### src/rtl/sd_card_responder.sv
// sd_card_responder
//   Behavioural stand-in for an SD card as seen by a RAID controller. It
//   accepts one block command at a time and moves the block's 32-bit words
//   through a simple synchronous backing-memory port.
//
//   Writes are forwarded to memory combinationally in the cycle of the
//   strobe. Reads are issued in the strobe cycle, come back from memory one
//   cycle later, and are registered onto sd_out one cycle after that.
//
// Ports
//   clk            single clock, rising edge
//   n_rst          asynchronous reset, active HIGH despite the name
//   sd_start       command strobe; sd_mode / sd_block_no are sampled with it
//   sd_mode        1 = write block to card, 0 = read block from card
//   sd_block_no    target block number
//   sd_load_enable per-word transfer strobe
//   sd_in          write data word
//   sd_out         read data word (holds between completions)
//   sd_out_valid   sd_out carries a newly completed read word this cycle
//   sd_ready       idle, a start will be accepted
//   sd_error       00 ok, 01 block out of range, 10 start while busy
//   mem_addr       {block, word offset}
//   mem_wen        memory write strobe
//   mem_ren        memory read strobe
//   mem_wdata      memory write data
//   mem_rdata      memory read data, valid one cycle after mem_ren
module sd_card_responder #(
  parameter int BLOCK_WORDS = 128,
  parameter int NUM_BLOCKS  = 512
) (
  input  logic        clk,
  input  logic        n_rst,
  input  logic        sd_start,
  input  logic        sd_mode,
  input  logic [31:0] sd_block_no,
  input  logic        sd_load_enable,
  input  logic [31:0] sd_in,
  output logic [31:0] sd_out,
  output logic        sd_out_valid,
  output logic        sd_ready,
  output logic [1:0]  sd_error,
  output logic [15:0] mem_addr,
  output logic        mem_wen,
  output logic        mem_ren,
  output logic [31:0] mem_wdata,
  input  logic [31:0] mem_rdata
);

  // The word offset fills the low address bits, the block number the rest.
  localparam int OFF_W = $clog2(BLOCK_WORDS);
  localparam int BLK_W = 16 - OFF_W;
  localparam logic [OFF_W-1:0] LAST_OFF = OFF_W'(BLOCK_WORDS - 1);

  localparam logic [2:0] IDLE     = 3'd0;
  localparam logic [2:0] WRITE_RX = 3'd1;
  localparam logic [2:0] READ_TX  = 3'd2;
  localparam logic [2:0] DRAIN    = 3'd3;
  localparam logic [2:0] REJECT   = 3'd4;

  logic [2:0]       state_reg, state_next;
  logic [OFF_W-1:0] offset_reg, offset_next;
  logic [BLK_W-1:0] block_reg, block_next;
  logic [1:0]       error_reg, error_next;
  logic             rd_pend_reg;
  logic [31:0]      sd_out_reg;
  logic             sd_out_valid_reg;

  logic in_range;
  logic wr_strobe;
  logic rd_strobe;

  // Whole 32-bit compare, so huge block numbers are rejected rather than
  // aliased onto a low block by truncation.
  assign in_range  = sd_block_no < 32'(NUM_BLOCKS);

  // Memory strobes are qualified by state, so sd_load_enable has no effect
  // in IDLE, DRAIN and REJECT. The two states are exclusive, which also
  // keeps mem_wen and mem_ren from ever being high together.
  assign wr_strobe = (state_reg == WRITE_RX) && sd_load_enable;
  assign rd_strobe = (state_reg == READ_TX)  && sd_load_enable;

  always_comb begin
    state_next  = state_reg;
    offset_next = offset_reg;
    block_next  = block_reg;
    error_next  = error_reg;

    case (state_reg)
      IDLE: begin
        if (sd_start) begin
          if (in_range) begin
            block_next  = sd_block_no[BLK_W-1:0];
            offset_next = '0;
            error_next  = 2'b00;
            state_next  = sd_mode ? WRITE_RX : READ_TX;
          end else begin
            error_next  = 2'b01;
            state_next  = REJECT;
          end
        end
      end
      WRITE_RX: begin
        if (sd_load_enable) begin
          offset_next = offset_reg + 1'b1;  // wraps to 0 after the last word
          if (offset_reg == LAST_OFF) state_next = IDLE;
        end
      end
      READ_TX: begin
        if (sd_load_enable) begin
          offset_next = offset_reg + 1'b1;
          if (offset_reg == LAST_OFF) state_next = DRAIN;
        end
      end
      // The last read's data is in mem_rdata during this cycle and is
      // captured onto sd_out on the same edge that returns to IDLE.
      DRAIN:   state_next = IDLE;
      REJECT:  state_next = IDLE;
      default: state_next = IDLE;
    endcase

    // A start outside IDLE never changes the transfer; it is only flagged.
    if (sd_start && (state_reg != IDLE)) error_next = 2'b10;
  end

  always_ff @(posedge clk or posedge n_rst) begin
    if (n_rst) begin
      state_reg        <= IDLE;
      offset_reg       <= '0;
      block_reg        <= '0;
      error_reg        <= 2'b00;
      rd_pend_reg      <= 1'b0;
      sd_out_reg       <= '0;
      sd_out_valid_reg <= 1'b0;
    end else begin
      state_reg        <= state_next;
      offset_reg       <= offset_next;
      block_reg        <= block_next;
      error_reg        <= error_next;
      // Read pipeline: stage 1 marks the cycle mem_rdata is valid, stage 2
      // presents that word on sd_out.
      rd_pend_reg      <= rd_strobe;
      sd_out_valid_reg <= rd_pend_reg;
      if (rd_pend_reg) sd_out_reg <= mem_rdata;
    end
  end

  assign sd_ready     = (state_reg == IDLE);
  assign sd_error     = error_reg;
  assign sd_out       = sd_out_reg;
  assign sd_out_valid = sd_out_valid_reg;
  assign mem_addr     = {block_reg, offset_reg};
  assign mem_wen      = wr_strobe;
  assign mem_ren      = rd_strobe;
  assign mem_wdata    = sd_in;

endmodule

### config.mk
export PLATFORM = ihp-sg13g2
export DESIGN_NAME = sd_card_responder
export DESIGN_NICKNAME = d
export VERILOG_FILES = /design/src/rtl/sd_card_responder.sv
export SDC_FILE = /design/constraint.sdc
export NUM_CORES = 1
export LEC_CHECK = 0
export BUFFER_PORTS_ARGS = -buffer_cell sg13g2_buf_2
export CAP_MARGIN = 10
export CORE_MARGIN = 20
export CORE_UTILIZATION = 25
export DETAILED_ROUTE_END_ITERATION = 16
export GPL_TIMING_DRIVEN = 1
export PLACE_DENSITY = 0.53
export SLEW_MARGIN = 5
export SYNTH_ARGS = -nofsm -noshare
export SYNTH_HDL_FRONTEND = slang
export SYNTH_SLANG_ARGS = --single-unit
export TNS_END_PERCENT = 50
### constraint.sdc
create_clock -name clk -period 1.66 [get_ports clk]
set_clock_uncertainty 0.2 [all_clocks]
set_input_delay 0.332 -clock clk [delete_from_list [all_inputs] [get_ports clk]]
set_output_delay 0.332 -clock clk [all_outputs]
set_load 0.05 [all_outputs]
==> run summary, run 1 <==
Crit path largest cell delay -> 0.23 ns
result of the run -> complete, no violations
top cell type's share of synthesized area -> 56.9%
most frequent cell after synthesis -> dfrbpq_1
crit end category -> output port
Clk pwr share -> 13.4%
full die area -> 0.0315 sq mm
max reg flops -> 32
slew margin rel. -> 90.5%
Diodes inserted -> 0
Total GRT Usage -> 4.70%
min-delay src -> sd_error[0]$_DFFE_PP0P_
Post-Synthesis Cells -> 235
Synth Cell Area -> 0.00473 sq mm
CP top delay family -> simple AND/OR/NAND/NOR gates
clk root buf -> buf_4
IO Port Bufs -> 122
Detail Placement HPWL -> 9290 um
average wire per cell in the routed design -> 31.9 um
total power -> 3.60 mW
Hold Crit Class -> register to register
Final nets -> 452
Area contributors post-synth -> dfrbpq_1 57%, mux2_1 17%, buf_1 6.1%
CTS Buf Count -> 9
Initial Utilization -> 26.1%
Worst Tran Pin Value -> 0.238 ns
Worst R2R End -> block_reg[1]$_DFFE_PP0P_
Crit path depth -> 3
Lkg Pwr -> 802 nW
R2R depth -> 6
first-pass iteration count of the detailed router -> 4
Setup crit start kind -> register
crit path DAT -> 0.93 ns
initial antenna violation count -> 0
Reg power frac -> 60.3%
Final Hold Viols -> 0
clock-pin slew on the worst setup and hold paths -> 0.05 ns
hold worst-path end -> sd_error[0]$_DFFE_PP0P_
antenna-violating nets left -> 0
clock insertion delay at the later pin of the skew report -> 0.23 ns
CP Cell Sequence -> or2_1, nor3_1, buf_2
Seq cells post-synth -> 55
WP data required -> 1.13 ns
pins over their fanout limit -> 0
Hold Crit Depth -> 2
drt first-iter violations -> 62
Ys Warns -> 1
Max Fclk -> 0.682 GHz
# Taps -> 0
WP buf/inv -> 1
row cnt -> 35
cts repair resizes -> 0
Crit-path slowest cell -> dfrbpq_1
dpl cell area -> 0.00571 sq mm
core area -> 0.0182 sq mm
register area share after synthesis -> 56.9%
final worst-path cycle share -> 88.3%
area leader, netlist -> dfrbpq_1
Logic pwr share -> 26.3%
share of layout cells above drive strength 1 -> 41.7%
hold buffers post-CTS -> 0
CTS tree -> built
multi-input logic area -> 0.00162 sq mm
htree depth -> 3
final setup violation count -> 0
worst hold slack -> 0.0901 ns
clk sinks -> 55
synthesized area per cell -> 20.1 sq um
r2r setup slk -> 0.26 ns
WL final -> 11,100 um
RePlAce Congestion -> 0.586
FF+latch area -> 0.00269 sq mm
Sw Share -> 27.8%
cell area after layout -> 0.00584 sq mm
# Post-CTS Setup Buffers -> 0
filler instances -> 1,181
global route overflow -> 0
Psw -> 1.00 mW
drt drc -> 0
Die Ht -> 178 um
Final Max Slew Viols -> 0
WS Path Type -> register to output port
vias in the first global route -> 2,277
first-pass GRT wire length -> 16,200 um
pwr dens -> 615 mW/mm^2
Synth cell types -> 26
Via density -> 5.76
Synthesized Nets -> 336
final setup TNS -> 0 ns
Post-synth top flop -> dfrbpq_1
CTS max path bufs -> 2
IR drop worst, VDD -> 2780 uV
num ports -> 187
top post-synthesis cells by count -> 55 x dfrbpq_1, 44 x mux2_1, 40 x buf_1, 13 x inv_1, 12 x nand3_1
Die Span X -> 178 um
RSZ-0062 raised after global routing -> no
largest net degree at the start of global routing -> 9
R2R Path Start -> state_reg[0]$_DFFE_PP0P_
internal power -> 2.59 mW
Area Growth Syn to Fin -> 23.5%
Final min period -> 1.47 ns
CP max FO -> 6
vias -> 2,015
max cap viols -> 0
-- power groups by stage --
stage	Clock, mW	Sequential, mW	Combinational [mW]
final	0.482	2.17	0.947
after global routing	0.555	2.19	1.01
after CTS	0.508	2.17	0.960
after detailed placement	0	2.19	0.955
after global placement	0	2.19	0.953
after floorplan	0	2.58	0.309
-- worst min-delay path, cell delays in order, from the launching register on --
cell	delay [ns]
dfrbpq_1	0.19
nand2_1	0.04
o21ai_1	0.04
-- per-layer routing --
layer	vias up	global-route usage, %	routed length, um
Metal5	-	0	0
Metal4	0	0.463	268
Metal3	40	8.83	5950
Metal2	911	9.57	4930
Metal1	1064	-	-
-- cell type report --
cell class	count	share of cell area, %
Inverter	14	1.43
Clock buffer	9	2.24
Clock inverter	1	0.0931
Sequential cell	55	46.1
Multi-Input combinational cell	123	27.7
Timing Repair Buffer	148	22.4
-- layout by cell type, fill, tap and decap left out --
| cell | count |
|---|---|
| nand4_1 | 8 |
| buf_4 | 10 |
| nor3_1 | 6 |
| or4_1 | 1 |
| buf_1 | 20 |
| or2_1 | 1 |
| nor4_1 | 5 |
| a21oi_1 | 2 |
| nor4_2 | 4 |
| inv_1 | 13 |
| a21o_1 | 7 |
| nand3_1 | 12 |
| nand2_1 | 3 |
| dfrbpq_1 | 55 |
| buf_2 | 127 |
| and3_1 | 2 |
| nor2b_1 | 2 |
| nand2_2 | 2 |
| o21ai_1 | 10 |
| inv_4 | 1 |
| nor2_1 | 11 |
| a22oi_1 | 1 |
| mux2_1 | 44 |
| or3_1 | 1 |
| inv_2 | 1 |
| nor3_2 | 1 |
-- worst max-delay path by stage --
| stage | start | end |
|---|---|---|
| after floorplan | sd_load_enable | mem_ren |
| after global placement | sd_block_no[16] | state_reg[1]$_DFFE_PP0P_ |
| after detailed placement | sd_block_no[16] | state_reg[1]$_DFFE_PP0P_ |
| after CTS | state_reg[0]$_DFFE_PP0P_ | mem_ren |
| after global routing | state_reg[0]$_DFFE_PP0P_ | mem_ren |
| final | state_reg[0]$_DFFE_PP0P_ | mem_ren |
-- stage by stage --
step	cells	setup WS, ns	utilization, %
finish	350	0.194	32.2
floorplan	235	0.254	-
global placement	340	0.0852	31.4
CTS	350	0.153	32.2
global route	350	0.0833	32.2
detailed placement	340	0.0602	31.4
-- logic make-up (layout without fill, tap and decap cells) --
group / after synthesis / after routing / share of synthesized area (%)
compound gates: 20 / 20 / 4.41
flops: 55 / 55 / 56.9
mux: 44 / 44 / 16.9
simple gates: 59 / 59 / 12.9
buf+inv: 57 / 172 / 8.86
Note: power is estimated with default switching activity, not from simulation.
==> inputs of run 2 (changes only) <==
- BUFFER_PORTS_ARGS: -buffer_cell sg13g2_buf_2 -> default
- DONT_BUFFER_PORTS: default -> 1
- PLACE_DENSITY: 0.53 -> 0.4
- clock period: 1.66 -> 1.25 ns (I/O delays scaled with it)
==> run 2 against run 1 <==
The flow now finishes with violations (setup timing). Combinational power is 29% lower. Worst hold slack worse by 0.0093 ns. Non-clock buffer count fell by 48. Cell area increased by 2.0%. Die area stayed put. Flip-flop and latch count stayed put. Largest cell class unchanged. Largest power group unchanged.
==> run summary, run 2 (synthesized netlist as in run 1, its figures left out) <==
R2R depth -> 6
RePlAce Congestion -> 0.554
initial antenna violation count -> 0
max cap viols -> 0
slew margin rel. -> 88.9%
post-route setup slack -> -0.0740 ns
clk sinks -> 55
Die Span X -> 178 um
crit end category -> output port
Detail Placement HPWL -> 8560 um
final setup violation count -> 11
dpl cell area -> 0.00486 sq mm
multi-input logic area -> 0.00164 sq mm
# Taps -> 0
cell area after layout -> 0.00596 sq mm
global route overflow -> 0
CTS tree -> built
vias -> 1,879
pwr dens -> 786 mW/mm^2
Worst R2R End -> block_reg[0]$_DFFE_PP0P_
Final Non-Filler Cells -> 302
Final Hold Viols -> 0
Final min period -> 1.32 ns
failing checks -> setup timing
Final Max Slew Viols -> 0
vias in the first global route -> 2,158
leading cell type in the layout, fill and taps excluded -> dfrbpq_1
Initial Utilization -> 26.1%
largest net degree at the start of global routing -> 9
IR drop worst, VDD -> 3970 uV
max reg flops -> 32
Total GRT Usage -> 4.77%
result of the run -> finished, violations left
Area Growth Syn to Fin -> 25.9%
Die Ht -> 178 um
crit path DAT -> 0.87 ns
dpl cells -> 240
Worst Setup SP -> state_reg[0]$_DFFE_PP0P_
num ports -> 187
Via density -> 6.22
FF+latch area -> 0.00269 sq mm
pins over their fanout limit -> 0
antenna-violating nets left -> 0
average wire per cell in the routed design -> 37.0 um
clock-pin slew on the worst setup and hold paths -> 0.06 ns
drt drc -> 0
WP data required -> 0.80 ns
filler instances -> 1,164
commonest cells after routing, fill and taps aside -> 55 x dfrbpq_1, 45 x dlygate4sd3_1, 43 x mux2_1, 28 x buf_1
drt first-iter violations -> 92
CTS max path bufs -> 2
htree depth -> 3
Worst Tran Pin Value -> 0.279 ns
row cnt -> 35
Max Fclk -> 0.755 GHz
Diodes inserted -> 0
full die area -> 0.0315 sq mm
first-pass GRT wire length -> 16,100 um
Hold Crit Class -> primary input to register
worst slack at placement -> -0.189 ns
final worst-path cycle share -> 106%
final core area utilization -> 32.8%
core area -> 0.0182 sq mm
r2r setup slk -> -0.01 ns
share of layout cells above drive strength 1 -> 16.2%
Final nets -> 404
Worst Setup EP -> mem_ren
clock insertion delay at the later pin of the skew report -> 0.24 ns
CTS Buf Count -> 9
IO Port Bufs -> 0
clk root buf -> buf_4
WL final -> 11,200 um
WS Path Type -> register to output port
Lkg Pwr -> 805 nW
first-pass iteration count of the detailed router -> 4
CP max FO -> 2
R2R Path Start -> state_reg[1]$_DFFE_PP0P_
Setup crit start kind -> register
RSZ-0062 raised after global routing -> yes
-- run 2: cell count changes in the layout (fill, tap and decap cells not counted), moves of 2 or more --
cell	previous run	this run
dlygate4sd3_1	0	45
buf_2	127	13
buf_16	0	2
buf_1	20	28
buf_4	10	12
buf_8	0	9
-- run 2: how the worst min path moves through the flow --
stage / startpoint / end / slack [ns] / cells past startpoint
final: sd_block_no[13] / block_reg[2]$_DFFE_PP0P_ / 0.08 / 4
after global routing: sd_block_no[13] / block_reg[2]$_DFFE_PP0P_ / 0.06 / 4
after CTS: sd_block_no[13] / block_reg[2]$_DFFE_PP0P_ / 0.07 / 4
after detailed placement: sd_start / sd_error[1]$_DFFE_PP0P_ / 0.13 / 1
after global placement: sd_start / sd_error[1]$_DFFE_PP0P_ / 0.13 / 1
after floorplan: rd_pend_reg$_DFF_PP0_ / sd_out_valid$_DFF_PP0_ / -0.009 / 0
-- run 2: through the flow --
step           power [mW]  hold slack, ns  setup TNS, ns
2_1_floorplan        3.83        -0.00893         -0.906
3_3_place_gp         3.94           0.129          -2.21
3_5_place_dp         3.94           0.132          -2.67
4_1_cts              4.71          0.0671         -0.531
5_1_grt              4.89          0.0558          -1.16
6_report             4.69          0.0808         -0.227
-- run 2: timing repair --
| item | 4_1_cts | 5_1_grt |
|---|---|---|
| setup endpoints to repair | 3 | 19 |
| hold buffers | 45 | 0 |
| pin swaps | 5 | 6 |
| endpoints found under the hold margin | 49 | 0 |
| gates cloned | 0 | 0 |
| gates resized for setup | 9 | 14 |
| setup buffers | 4 | 5 |
-- run 2: worst max-delay path, cell delays in order, from the launching register on --
cell and delay, ns:
dfrbpq_1 0.19, buf_2 0.08, or2_1 0.12, nor3_2 0.13, buf_8 0.12
-- run 2: layout make-up --
class	count	area share (%)
Multi-Input combinational cell	123	27.6
Sequential cell	55	45.2
Clock inverter	1	0.0914
Clock buffer	9	2.19
Inverter	14	1.40
Timing Repair Buffer	100	23.5
-- run 2: per-layer routing --
layer	track usage [%]	wire length [um]	up-vias
Metal1	-	-	970
Metal2	10.2	5210	880
Metal3	8.72	5800	29
Metal4	0.348	165	0
Metal5	0	0	-
-- run 2: where the power goes --
part / internal, mW / switching, mW
registers: 2.76 / 0.595
logic: 0.340 / 0.329
clock network: 0.269 / 0.391
==> inputs of run 3 (changes only) <==
- CORE_MARGIN: 20 -> 35
- GPL_TIMING_DRIVEN: 1 -> 0
==> run 3 against run 2 <==
The flow still finishes with violations (setup timing). Clock-buffer cell count unchanged. Utilization increased by 1.1 points. First-iteration DRC count increased by 1.1%. Sequential power increased by 4%.
==> run summary, run 3 (synthesized netlist as in run 1, its figures left out) <==
# Taps -> 0
Die Span X -> 208 um
CP top delay family -> simple AND/OR/NAND/NOR gates
share of layout cells above drive strength 1 -> 17.1%
RSZ-0062 raised after global routing -> yes
Initial Utilization -> 26.1%
vias -> 2,016
drt drc -> 0
Final Hold Viols -> 0
RePlAce Congestion -> 0.684
max reg flops -> 32
Final nets -> 429
Via density -> 6.17
clk sinks -> 55
Final Non-Filler Cells -> 327
failing checks -> setup timing
Die Ht -> 208 um
IR drop worst, VDD -> 5480 uV
WL final -> 17,400 um
max cap viols -> 0
vias in the first global route -> 2,239
slew margin rel. -> 82.6%
leading cell type in the layout, fill and taps excluded -> buf_1
WP buf/inv -> 0
Diodes inserted -> 0
global route overflow -> 0
CP Cell Sequence -> or2_1, nor3_2
initial antenna violation count -> 0
drt first-iter violations -> 93
CTS tree -> built
Lkg Pwr -> 795 nW
WP data required -> 0.80 ns
Final min period -> 1.37 ns
first-pass GRT wire length -> 22,700 um
Worst Tran Pin Value -> 0.436 ns
clock insertion delay at the later pin of the skew report -> 0.24 ns
worst hold slack -> 0.00662 ns
first-pass iteration count of the detailed router -> 4
CTS Buf Count -> 9
final worst-path cycle share -> 110%
clk root buf -> buf_4
crit end category -> output port
clock-pin slew on the worst setup and hold paths -> 0.05 ns
Crit-path slowest cell -> nor3_2
result of the run -> finished, violations left
core area -> 0.0182 sq mm
crit path DAT -> 0.92 ns
Area Growth Syn to Fin -> 30.3%
CP max FO -> 3
num ports -> 187
Total GRT Usage -> 5.20%
Detail Placement HPWL -> 14,500 um
WS Path Type -> register to output port
final setup violation count -> 20
pins over their fanout limit -> 0
htree depth -> 3
average wire per cell in the routed design -> 53.3 um
final setup TNS -> -1.35 ns
CTS max path bufs -> 2
antenna-violating nets left -> 0
post-route setup slack -> -0.119 ns
full die area -> 0.0431 sq mm
dpl cells -> 254
largest net degree at the start of global routing -> 9
commonest cells after routing, fill and taps aside -> 62 x buf_1, 45 x dfrbpq_1, 43 x mux2_1, 43 x dlygate4sd3_1
Max Fclk -> 0.731 GHz
Crit path largest cell delay -> 0.35 ns
Setup crit start kind -> register
pwr dens -> 783 mW/mm^2
row cnt -> 35
Hold Crit Class -> register to register
Final Max Slew Viols -> 0
IO Port Bufs -> 0
-- run 3: final cells by class --
cell class / instances / area (sq um)
inverter: 14 / 88.9
clock buffer: 9 / 131
timing repair buffer: 84 / 1180
fill: 1144 / 12000
sequential: 55 / 2710
buffer: 41 / 377
clock inverter: 1 / 5.44
multi-input combinational: 123 / 1660
-- run 3: where the power goes --
group,switching (mW),internal [mW]
Clock,0.394,0.269
Combinational,0.323,0.334
Sequential,0.734,2.77
-- run 3: what timing repair did --
action | 4_1_cts | 5_1_grt
pin swaps | 9 | 20
hold buffers | 43 | 0
endpoints found under the setup margin | 32 | 34
setup buffers | 12 | 12
endpoints found under the hold margin | 46 | 0
gates resized for setup | 35 | 17
-- run 3: per-layer routing --
metal | global-route usage [%] | routed length (um)
Metal5 | 0 | 0
Metal4 | 0.480 | 474
Metal3 | 8.79 | 8340
Metal2 | 11.9 | 8610
-- run 3: worst paths after layout --
kind / to / slack (ns) / from / cells after the start
max in group asynchronous: sd_out[26]$_DFFE_PP0P_ / 0.16 / n_rst / 4
min: sd_out_valid$_DFF_PP0_ / 0.007 / rd_pend_reg$_DFF_PP0_ / 0
min in group asynchronous: state_reg[1]$_DFFE_PP0P_ / 0.11 / n_rst / 2
max: mem_ren / -0.12 / state_reg[2]$_DFFE_PP0P_ / 2
min reg2reg: sd_out_valid$_DFF_PP0_ / 0.007 / rd_pend_reg$_DFF_PP0_ / 0
max reg2reg: offset_reg[3]$_DFFE_PP0P_ / -0.09 / state_reg[1]$_DFFE_PP0P_ / 8
-- run 3: through the flow --
step           area [sq um]  power [mW]  setup WS [ns]  util [%]
6_report               6160        4.83         -0.119      33.9
3_3_place_gp           4730        4.04         -0.295      26.1
4_1_cts                5960        4.84         -0.175      32.8
3_5_place_dp           4870        4.05         -0.606      26.8
5_1_grt                6160        5.03         -0.207      33.9
2_1_floorplan          4730        3.83         -0.154         -
